==> src/rtl/hap_pkg.sv <==
// hap_pkg: shared constants and bundles for the HAP pipeline.
// Opcodes, instruction field positions and the decoded-instruction struct.
package hap_pkg;

   localparam int HAP_PC_W = 8;
   localparam int INSTR_W  = 16;

   localparam int OPC_HI = 15;
   localparam int OPC_LO = 11;
   localparam int RD_HI  = 10;
   localparam int RD_LO  = 8;
   localparam int R1_HI  = 7;
   localparam int R1_LO  = 5;
   localparam int R2_HI  = 4;
   localparam int R2_LO  = 2;

   localparam logic [4:0] OP_LT   = 5'b01011;
   localparam logic [4:0] OP_GT   = 5'b01100;
   localparam logic [4:0] OP_EQ   = 5'b01101;
   localparam logic [4:0] OP_GTE  = 5'b01110;
   localparam logic [4:0] OP_LTE  = 5'b01111;
   localparam logic [4:0] OP_NE   = 5'b10000;
   localparam logic [4:0] OP_HALT = 5'b11111;

   typedef struct packed {
      logic [4:0]          opcode;
      logic [2:0]          rd;
      logic [2:0]          r1;
      logic [2:0]          r2;
      logic [HAP_PC_W-1:0] pc;
   } dec_t;

endpackage

==> src/rtl/hap_fetch_buf.sv <==
// hap_fetch_buf: output register plus one skid entry for decoded words.
// Flush beats pop/push; order is preserved, nothing dropped otherwise.
module hap_fetch_buf
   import hap_pkg::*;
(
   input  logic       clk,
   input  logic       rst_n,
   input  logic       push,
   input  dec_t       push_data,
   input  logic       pop,
   input  logic       flush,
   output logic       out_valid,
   output dec_t       out_data,
   output logic [1:0] count
);

   logic out_v;
   logic skid_v;
   dec_t out_q;
   dec_t skid_q;

   // fill output first, spill to skid, shift skid forward on pop
   always_ff @(posedge clk) begin
      if (!rst_n) begin
         out_v  <= 1'b0;
         skid_v <= 1'b0;
         out_q  <= '0;
         skid_q <= '0;
      end else if (flush) begin
         out_v  <= 1'b0;
         skid_v <= 1'b0;
      end else if (pop && skid_v) begin
         out_q  <= skid_q;
         skid_v <= push;
         if (push) skid_q <= push_data;
      end else if (pop || !out_v) begin
         out_v <= push;
         if (push) out_q <= push_data;
      end else if (push) begin
         skid_v <= 1'b1;
         skid_q <= push_data;
      end
   end

   assign out_valid = out_v;
   assign out_data  = out_q;
   assign count     = {1'b0, out_v} + {1'b0, skid_v};

endmodule

==> src/rtl/hap_fetch.sv <==
// hap_fetch: PC, instruction memory issue and decode for HAP.
// HAP_FETCH_HALT_EN enables stopping fetch on an accepted HALT.
module hap_fetch
   import hap_pkg::*;
#(
   parameter int PC_W = HAP_PC_W
) (
   input  logic            Clk,
   input  logic            Rst_n,
   output logic [PC_W-1:0] imem_addr,
   output logic            imem_rd,
   input  logic [15:0]     imem_data,
   input  logic            br_taken,
   input  logic [PC_W-1:0] br_target,
   output logic            dec_valid,
   input  logic            dec_ready,
   output logic [4:0]      opcode,
   output logic [2:0]      rd,
   output logic [2:0]      r1,
   output logic [2:0]      r2,
   output logic [PC_W-1:0] dec_pc,
   output logic            halted
);

   logic [PC_W-1:0] pc;
   logic [PC_W-1:0] inf_pc;
   logic            inflight;
   logic            halted_q;
   logic            halt_acc;
   logic            pop;
   logic            push;
   logic            flush;
   logic            issue;
   logic [1:0]      count;
   logic [2:0]      occ_n;
   logic            out_v;
   dec_t            in_d;
   dec_t            out_d;
   logic            unused_bits;

   assign unused_bits = ^imem_data[1:0];

   assign pop   = out_v && dec_ready;
   assign flush = br_taken || halt_acc;
   assign push  = inflight && !flush;
   assign occ_n = {1'b0, count}
                + {2'b0, inflight}
                - {2'b0, pop};
   assign issue = Rst_n && !halted_q
               && !br_taken
               && (occ_n < 3'd2);

   // split the returning word into fields
   always_comb begin
      in_d        = '0;
      in_d.opcode = imem_data[OPC_HI:OPC_LO];
      in_d.rd     = imem_data[RD_HI:RD_LO];
      in_d.r1     = imem_data[R1_HI:R1_LO];
      in_d.r2     = imem_data[R2_HI:R2_LO];
      in_d.pc     = inf_pc;
   end

   // PC advance, redirect and in-flight tracking
   always_ff @(posedge Clk) begin
      if (!Rst_n) begin
         pc       <= '0;
         inf_pc   <= '0;
         inflight <= 1'b0;
      end else begin
         if (br_taken)
            pc <= br_target;
         else if (issue)
            pc <= pc + PC_W'(1);
         if (issue)
            inf_pc <= pc;
         inflight <= issue && !halt_acc;
      end
   end

`ifdef HAP_FETCH_HALT_EN
   assign halt_acc = pop && (out_d.opcode == OP_HALT);

   // halt on an accepted HALT, resume only on redirect
   always_ff @(posedge Clk) begin
      if (!Rst_n)
         halted_q <= 1'b0;
      else if (br_taken)
         halted_q <= 1'b0;
      else if (halt_acc)
         halted_q <= 1'b1;
   end
`else
   assign halt_acc = 1'b0;
   assign halted_q = 1'b0;
`endif

   hap_fetch_buf u_buf (
      .clk       (Clk),
      .rst_n     (Rst_n),
      .push      (push),
      .push_data (in_d),
      .pop       (pop),
      .flush     (flush),
      .out_valid (out_v),
      .out_data  (out_d),
      .count     (count)
   );

   assign imem_addr = pc;
   assign imem_rd   = issue;
   assign dec_valid = out_v;
   assign opcode    = out_d.opcode;
   assign rd        = out_d.rd;
   assign r1        = out_d.r1;
   assign r2        = out_d.r2;
   assign dec_pc    = out_d.pc;
   assign halted    = halted_q;

endmodule

==> config.mk <==
export PLATFORM = asap7
export DESIGN_NAME = hap_fetch
export DESIGN_NICKNAME = d
export VERILOG_FILES = /design/src/rtl/hap_pkg.sv /design/src/rtl/hap_fetch_buf.sv /design/src/rtl/hap_fetch.sv
export SDC_FILE = /design/constraint.sdc
export NUM_CORES = 1
export LEC_CHECK = 0
export ABC_CLOCK_PERIOD_IN_PS = 330
export BUFFER_PORTS_ARGS = -buffer_cell BUFx2_ASAP7_75t_R
export CAP_MARGIN = 5
export CORE_MARGIN = 1
export CORE_UTILIZATION = 48
export CORNER = TC
export CTS_CLUSTER_SIZE = 10
export DETAILED_ROUTE_END_ITERATION = 8
export GPL_TIMING_DRIVEN = 1
export PLACE_DENSITY = 0.76
export SLEW_MARGIN = 20
export SYNTH_ARGS = -nofsm -noshare
export SYNTH_HDL_FRONTEND = slang
export SYNTH_HIERARCHICAL = 1
export SYNTH_MINIMUM_KEEP_SIZE = 0
export SYNTH_SLANG_ARGS = --single-unit
==> constraint.sdc <==
# times in ps, capacitances in fF
create_clock -name Clk -period 330 [get_ports Clk]
set_input_delay 16.5 -clock Clk [delete_from_list [all_inputs] [get_ports Clk]]
set_output_delay 16.5 -clock Clk [all_outputs]
set_load 0.5 [all_outputs]
==> flow_metrics.env, run 1 <==
export IMPL_run_status="finished, final reports clean"
export IMPL_rsz0062_at_grt="false"
export IMPL_yosysSeqAreaShare_pct=39.1
export IMPL_track_usage_pct=8.39
export IMPL_drc=0
export IMPL_dr_pass1_iters=5
export IMPL_clkPwrFrac_pct=37.9
export IMPL_postRouteAntennaNets=0
export IMPL_layout_drive_gt1_share_pct=43.7
export IMPL_netlist_area_leader_share_pct=39.1
export IMPL_start_kind="flip-flop"
export IMPL_critPathArrivalTime_ps=372
export IMPL_post_route_period_util_pct=95.8
export IMPL_max_vdd_ir_drop_mv=2.97
export IMPL_synthArstFlopShare_pct=0
export IMPL_die_height_um=11.9
export IMPL_worstMarginPinSlew_ps=158
export IMPL_clockBufferDepth=2
export IMPL_dr_wl_m3_um=477
export IMPL_grt_pass1_wl_um=1550
export IMPL_ys_types=30
export IMPL_grt_pass1_vias=3527
export IMPL_antenna_cells=0
export IMPL_p_int_uw=373
export IMPL_place_ws_ps=4.39
export IMPL_placed_cells=499
export IMPL_fin_skew_ps=5.99
export IMPL_endpoint_kind="flip-flop"
export IMPL_io_pins=61
export IMPL_clk_latency_ps=62
export IMPL_ys_warnings_count=33
export IMPL_syn_nets=417
export IMPL_die_area_um2=141
export IMPL_h_tree_depth=3
export IMPL_cts_root_buf="BUFx2"
export IMPL_power_switching_uw=116
export IMPL_fmax_mhz=3160
export IMPL_cap_violations=0
export IMPL_rows=36
export IMPL_grt_max_degree=66
export IMPL_overflow=0
export IMPL_instances_no_fill=553
export IMPL_setup_tns_ps=0
export IMPL_core_um2=95.5
export IMPL_holdWs_ps=5.46
export IMPL_hold_class="in2reg"
export IMPL_cts_sinks=63
export IMPL_wl_m4_um=94
export IMPL_setup_worst_path_class="reg2reg"
export IMPL_path_max_fanout=22
export IMPL_synthTopCellsByCount="AO21x1, INVx1, DFFHQNx1, OA211x2, AND3x1"
export IMPL_p_leak_nw=55.8
export IMPL_clkTransAtPathRegs_ps=33
export IMPL_critPathRequiredTime_ps=386
export IMPL_ys_ff_latch=63
export IMPL_syn_area_per_cell_um2=0.121
export IMPL_vias=3794
export IMPL_drt_iter0_markers=138
export IMPL_gp_congestion=0.520
export IMPL_drt_m2_wl_um=356
export IMPL_yosys_top_cells_area="DFFHQNx1, OA211x2, AO21x1, INVx1, AND3x1"
export IMPL_syn_inst=389
export IMPL_seqPwrFrac_pct=48.9
export IMPL_initial_core_util_pct=49.2
export IMPL_final_nets=504
export IMPL_power_switching_share_pct=23.7
export IMPL_cts_made_buffers=9
export IMPL_synth_flop_cell="DFFHQNx1"
export IMPL_dpl_hpwl_um=626
export IMPL_drt_total_wl_um=958
export IMPL_via_per_inst=6.86
export IMPL_wl_per_cell_um=1.73
export IMPL_die_w_um=11.9
export IMPL_pwr_share_comb_pct=13.2
export IMPL_io_buffers=57
export IMPL_p_per_area_nw_per_um2=8570
export IMPL_hold_viol=0
export IMPL_layout_setup_ws_ps=13.7
export IMPL_synth_area_leader_cell="DFFHQNx1"
export IMPL_max_slew_margin_pct=50.7
export IMPL_synth_area_um2=47.0
export IMPL_synth_most_common_cell="AO21x1"
export IMPL_setup_viol=0
export IMPL_min_period_ps=316
export IMPL_syn_to_final_growth_pct=21.3
export IMPL_cts_tree="done"
export IMPL_final_max_slew_violation_count=0
per-stage QoR:
stage	power [mW]	utilization, %	instance area, um^2
floorplan	0.290	-	47.0
global placement	0.304	54.1	51.7
detailed placement	0.305	54.1	51.7
CTS	0.487	58.6	56.0
global route	0.500	59.6	57.0
finish	0.488	59.6	57.0
final timing paths:
path | start | end | slack [ps] | depth (start not counted)
setup / recovery | u_buf/out_valid | u_buf/out_data[6] | 14 | 8
hold / removal | Rst_n | inflight | 5 | 5
setup reg to reg | u_buf/out_valid | u_buf/out_data[6] | 14 | 8
hold reg to reg | inf_pc[0] | inf_pc[0] | 66 | 2
flip-flops by register name (all words and copies together) (netlist names):
name and cells:
imem_addr 8, inf_pc 8, inflight 1, u_buf/out_data 22, u_buf/out_valid 1, u_buf/skid_q 22
u_buf/skid_v 1
worst max-delay path, cell delays in order (launching register included):
cell,delay [ps]
DFFHQNx1,73
INVx2,25
NAND2x1,29
INVx2,21
OA21x2,29
AO21x2,30
BUFx3,37
AO21x1,29
OA211x2,35
what timing repair did:
item	CTS	global route
hold buffers	26	10
setup endpoints to repair	1	18
pin swaps	2	3
setup buffers	1	1
gates resized for setup	4	4
hold endpoints to repair	24	10
logic make-up after synthesis:
group	synth area share, %
buffers and inverters	12.6
other	0.0931
flip-flops	39.1
AO/OA/AOI/OAI	33.2
XOR/XNOR	0.341
AND/OR/NAND/NOR	14.6
power by group through the flow:
stage          clock network [mW]  logic [mW]  registers (mW)
6_report                    0.185      0.0647           0.239
5_1_grt                     0.193      0.0680           0.239
4_1_cts                     0.186      0.0623           0.239
3_5_place_dp                    0      0.0562           0.249
3_3_place_gp                    0      0.0558           0.249
2_1_floorplan                   0      0.0423           0.248
placed cells by master (no fill, tap or decap), types with 2 or more instances in the layout:
master / count
BUFx2: 105
AO21x1: 69
INVx1: 66
DFFHQNx1: 63
OA211x2: 58
AND3x1: 29
NOR2x1: 11
OR3x1: 11
BUFx3: 11
OA21x2: 6
AO32x1: 6
NAND2x1: 4
OA31x2: 4
AND4x1: 4
NAND2x2: 3
INVx2: 3
AND2x2: 3
BUFx10: 3
AOI21x1: 2
AND4x2: 2
AO221x1: 2
BUFx6f: 2
cell type report:
class,instances,area (um^2)
clock buffer,16,1.92
fill,509,38.6
inverter,71,3.22
multi-input combinational,223,23.2
sequential,63,18.4
tap,72,2.10
tie,1,0.0437
timing repair buffer,107,8.15
layer usage:
metal | GRT usage [%] | vias to the layer above | share of wire, %
M7 | 0 | - | 0
M2 | 18.1 | 2018 | 37
M5 | 2.61 | 0 | 3.0
M1 | - | 1527 | -
M6 | 0 | 0 | 0
M3 | 17.3 | 214 | 50
M4 | 2.81 | 35 | 9.8
Power figures use the tool's default switching activity.
==> inputs of run 2 (changes only) <==
--- a/config.mk
+++ b/config.mk
@@ -9,12 +9,13 @@
 export BUFFER_PORTS_ARGS = -buffer_cell BUFx2_ASAP7_75t_R
 export CAP_MARGIN = 5
 export CORE_MARGIN = 1
-export CORE_UTILIZATION = 48
+export CORE_UTILIZATION = 34
 export CORNER = TC
+export CTS_CLUSTER_DIAMETER = 40
 export CTS_CLUSTER_SIZE = 10
 export DETAILED_ROUTE_END_ITERATION = 8
 export GPL_TIMING_DRIVEN = 1
-export PLACE_DENSITY = 0.76
+export PLACE_DENSITY = 0.59
 export SLEW_MARGIN = 20
 export SYNTH_ARGS = -nofsm -noshare
 export SYNTH_HDL_FRONTEND = slang
==> flow_metrics.env, run 2 (synthesized netlist as in run 1, its figures left out) <==
export IMPL_run_status="finished, final reports clean"
export IMPL_placed_cells=514
export IMPL_rsz0062_at_grt="false"
export IMPL_worstMarginPinSlew_ps=136
export IMPL_power_switching_uw=119
export IMPL_finalPower_uw=502
export IMPL_wl_per_cell_um=1.82
export IMPL_layout_commonest_cell="BUFx2"
export IMPL_fmax_mhz=3140
export IMPL_p_leak_nw=55.6
export IMPL_path_cells="XOR2x2 > INVx1 > AND5x1 > NOR3x2 > NAND2x2 > INVx3 > BUFx2"
export IMPL_antenna_cells=0
export IMPL_postRouteAntennaNets=0
export IMPL_clk_latency_ps=62
export IMPL_max_slew_margin_pct=57.6
export IMPL_critPathRequiredTime_ps=314
export IMPL_drt_iter0_markers=96
export IMPL_die_w_um=13.8
export IMPL_final_cell_mix="BUFx2, AO21x1, INVx1"
export IMPL_layout_drive_gt1_share_pct=42.1
export IMPL_dr_wl_m3_um=469
export IMPL_r2r_start="u_buf/out_valid"
export IMPL_final_nets=496
export IMPL_initial_core_util_pct=34.5
export IMPL_endpoint_kind="primary output"
export IMPL_slowest_stage="DFFHQNx1"
export IMPL_clkPwrFrac_pct=39.8
export IMPL_setup_worst_path_class="reg2out"
export IMPL_min_period_ps=318
export IMPL_wl_m4_um=78
export IMPL_gp_congestion=0.524
export IMPL_cap_violations=0
export IMPL_clockBufferDepth=2
export IMPL_fillers=729
export IMPL_die_height_um=13.8
export IMPL_vias=3681
export IMPL_p_int_uw=383
export IMPL_p_per_area_nw_per_um2=8840
export IMPL_seqPwrFrac_pct=47.7
export IMPL_start_kind="flip-flop"
export IMPL_overflow=0
export IMPL_power_switching_share_pct=23.7
export IMPL_cts_tree="done"
export IMPL_fin_skew_ps=3.82
export IMPL_post_route_period_util_pct=96.5
export IMPL_die_area_um2=189
export IMPL_track_usage_pct=6.66
export IMPL_grt_pass1_vias=3579
export IMPL_layout_setup_ws_ps=11.5
export IMPL_max_vdd_ir_drop_mv=2.63
export IMPL_startpoint="u_buf/out_valid"
export IMPL_drt_m2_wl_um=443
export IMPL_hold_class="in2reg"
export IMPL_pwr_share_comb_pct=12.5
export IMPL_place_ws_ps=7.15
export IMPL_cts_sinks=63
export IMPL_hold_viol=0
export IMPL_setup_tns_ps=0
export IMPL_io_pins=61
export IMPL_clkTransAtPathRegs_ps=21
export IMPL_cts_root_buf="BUFx4"
export IMPL_holdWs_ps=4.09
export IMPL_cts_made_buffers=9
export IMPL_placed_area_um2=52.2
export IMPL_setup_viol=0
export IMPL_rows=43
export IMPL_via_per_inst=6.58
export IMPL_critPathArrivalTime_ps=302
export IMPL_syn_to_final_growth_pct=20.9
export IMPL_h_tree_depth=3
export IMPL_dr_pass1_iters=3
export IMPL_instances_no_fill=559
export IMPL_final_max_slew_violation_count=0
export IMPL_final_util_pct=41.7
export IMPL_critical_path_max_stage_delay_ps=69
export IMPL_io_buffers=57
export IMPL_dpl_hpwl_um=661
export IMPL_path_max_fanout=4
export IMPL_drt_total_wl_um=1020
export IMPL_design_area_um2=56.8
export IMPL_grt_max_degree=66
export IMPL_core_um2=136
export IMPL_grt_pass1_wl_um=1660
export IMPL_drc=0
export IMPL_hold_start="imem_data[11]"
[run 2: cell count changes in the layout (fill, tap and decap cells not counted), sizes merged]
cell  previous run  this run
INV             71        73
BUF            123       113
[run 2: cell type report]
type | instances | area, um^2 | share of cell area (%)
flip-flops and latches | 63 | 18.4 | 32.4
repair buffers | 99 | 7.61 | 13.4
clock buffers | 14 | 1.94 | 3.42
inverters | 71 | 3.21 | 5.65
tie cells | 1 | 0.0437 | 0.0770
well taps | 86 | 2.51 | 4.42
clock inverters | 2 | 0.175 | 0.308
multi-input cells | 223 | 22.9 | 40.4
[run 2: power groups by stage]
stage / Clock, mW / Sequential [mW] / Combinational [mW]
finish: 0.200 / 0.239 / 0.0629
global route: 0.210 / 0.240 / 0.0666
CTS: 0.203 / 0.239 / 0.0618
detailed placement: 0 / 0.249 / 0.0567
global placement: 0 / 0.249 / 0.0565
floorplan: 0 / 0.248 / 0.0423
[run 2: worst paths after layout]
path                            slack (ps)                  to  cells past startpoint
worst max-delay path                    12             imem_rd                      7
worst min-delay path                     4    u_buf/skid_q[17]                      3
worst max register to register          15  u_buf/out_data[14]                      8
worst min register to register          68           inf_pc[0]                      2
[run 2: routing by layer]
| layer | part of all wire (%) | track usage (%) | up-vias |
|---|---|---|---|
| M7 | 0 | 0 | - |
| M6 | 0 | 0 | 0 |
| M5 | 2.7 | 2.31 | 0 |
| M4 | 7.7 | 2.49 | 32 |
| M3 | 46 | 12.6 | 156 |
| M2 | 44 | 15.2 | 1982 |
| M1 | - | - | 1511 |
[run 2: worst max-delay path, delay by kind of cell, from the launching register on]
family,cells,cell delay [ps]
buf+inv,3,39
simple gates,3,92
flops,1,69
xor+xnor,1,39
[run 2: repair_timing]
item                                    4_1_cts  5_1_grt
pin swaps                                     2        1
setup buffers                                 2        0
hold buffers                                 20        7
gates resized for setup                       2        2
endpoints found under the hold margin        20        7
endpoints found under the setup margin        1       18
==> inputs of run 3 (changes only) <==
--- a/config.mk
+++ b/config.mk
@@ -9,13 +9,14 @@
 export BUFFER_PORTS_ARGS = -buffer_cell BUFx2_ASAP7_75t_R
 export CAP_MARGIN = 5
 export CORE_MARGIN = 1
-export CORE_UTILIZATION = 34
+export CORE_UTILIZATION = 40
 export CORNER = TC
 export CTS_CLUSTER_DIAMETER = 40
 export CTS_CLUSTER_SIZE = 10
 export DETAILED_ROUTE_END_ITERATION = 8
 export GPL_TIMING_DRIVEN = 1
-export PLACE_DENSITY = 0.59
+export PLACE_DENSITY = 0.67
+export SETUP_SLACK_MARGIN = 30.0
 export SLEW_MARGIN = 20
 export SYNTH_ARGS = -nofsm -noshare
 export SYNTH_HDL_FRONTEND = slang
==> flow_metrics.env, run 3 (synthesized netlist as in run 1, its figures left out) <==
export IMPL_grt_busiest_layer="M2"
export IMPL_grt_pass1_vias=3506
export IMPL_cts_root_buf="BUFx4"
export IMPL_run_status="finished, final reports clean"
export IMPL_die_area_um2=165
export IMPL_start_kind="flip-flop"
export IMPL_design_area_um2=56.2
export IMPL_use_m3_pct=14.7
export IMPL_dpl_hpwl_um=635
export IMPL_fmax_mhz=3160
export IMPL_p_per_area_nw_per_um2=8170
export IMPL_final_cell_mix="BUFx2, AO21x1, INVx1"
export IMPL_h_tree_depth=3
export IMPL_max_vdd_ir_drop_mv=3.88
export IMPL_endpoint_kind="primary output"
export IMPL_layout_drive_gt1_share_pct=42.3
export IMPL_m4_usage_pct=2.77
export IMPL_clk_latency_ps=62
export IMPL_die_height_um=12.8
export IMPL_dr_pass1_iters=4
export IMPL_cts_made_buffers=9
export IMPL_rows=39
export IMPL_cts_sinks=63
export IMPL_drt_iter0_markers=128
export IMPL_path_max_fanout=4
export IMPL_vias=3785
export IMPL_grt_pass1_wl_um=1650
export IMPL_hold_viol=0
export IMPL_drt_total_wl_um=1010
export IMPL_antenna_cells=0
export IMPL_syn_to_final_growth_pct=19.6
export IMPL_place_ws_ps=19.1
export IMPL_grt_util_m2_pct=17.6
export IMPL_die_w_um=12.8
export IMPL_io_buffers=57
export IMPL_setup_viol=0
export IMPL_setup_tns_ps=0
export IMPL_clockBufferDepth=2
export IMPL_layout_commonest_cell="BUFx2"
export IMPL_setup_worst_path_class="reg2out"
export IMPL_placed_area_um2=51.9
export IMPL_rsz0062_at_grt="true"
export IMPL_post_route_period_util_pct=96.0
export IMPL_critPathRequiredTime_ps=314
export IMPL_critPathArrivalTime_ps=300
export IMPL_overflow=0
export IMPL_drc=0
export IMPL_grt_max_degree=66
export IMPL_max_slew_margin_pct=55.0
export IMPL_layout_setup_ws_ps=13.1
export IMPL_final_util_pct=49.4
export IMPL_via_per_inst=6.84
export IMPL_core_um2=114
export IMPL_final_nets=499
export IMPL_hold_class="in2reg"
export IMPL_cts_tree="done"
export IMPL_p_leak_nw=55.6
export IMPL_postRouteAntennaNets=0
export IMPL_track_usage_pct=7.68
export IMPL_cap_violations=0
export IMPL_fin_skew_ps=4.27
export IMPL_holdWs_ps=4.48
export IMPL_final_max_slew_violation_count=0
export IMPL_io_pins=61
export IMPL_gp_congestion=0.520
export IMPL_wl_per_cell_um=1.83
export IMPL_worstMarginPinSlew_ps=144
export IMPL_clkTransAtPathRegs_ps=21
export IMPL_initial_core_util_pct=41.3
export IMPL_min_period_ps=317
==> run 3: per-stage QoR <==
step                      total power [mW]  std cells
after floorplan                      0.290        389
after global placement               0.305        506
after detailed placement             0.305        506
after CTS                            0.459        549
after global routing                 0.472        553
final                                0.459        553
==> run 3: path summary, 6_finish.rpt <==
kind,startpoint,slack [ps],to,depth (start not counted)
setup / recovery,u_buf/skid_v,13,imem_rd,8
hold / removal,imem_data[13],4,u_buf/skid_q[19],3
setup reg to reg,u_buf/skid_v,21,imem_addr[0],6
hold reg to reg,inf_pc[0],67,inf_pc[0],2
==> run 3: repair_timing <==
| action | in CTS | in global routing |
|---|---|---|
| pin swaps | 3 | 2 |
| setup buffers | 7 | 2 |
| resized for setup | 5 | 2 |
| hold endpoints to repair | 20 | 2 |
| gates cloned | 1 | 0 |
| hold buffers | 20 | 2 |
| setup endpoints to repair | 29 | 38 |
==> run 3: per-layer routing <==
metal	routed length (um)	up-vias	part of all wire [%]
M6	0	0	0
M5	25	0	2.5
M7	0	-	0
M1	-	1517	-
M2	403	2023	40
M3	482	210	48
M4	99	35	9.8
==> run 3: critical path: stages (launching register included) <==
cell and delay, ps:
DFFHQNx1 68, XOR2x2 38, INVx1 9, AND5x1 43, NOR3x1 20, BUFx6f 21
NAND2x2 12, INVx3 9, BUFx3 17
==> run 3: cell type report <==
class	count	area [um^2]
repair buffers	102	7.95
tie cells	1	0.0437
inverters	71	3.22
fillers	603	57.5
clock buffers	15	1.53
flip-flops and latches	63	18.4
well taps	78	2.27
multi-input cells	223	22.8
==> run 3: power by group <==
group	internal (mW)	switching, mW
clock	0.0788	0.0776
combinational	0.0336	0.0293
sequential	0.235	0.00454
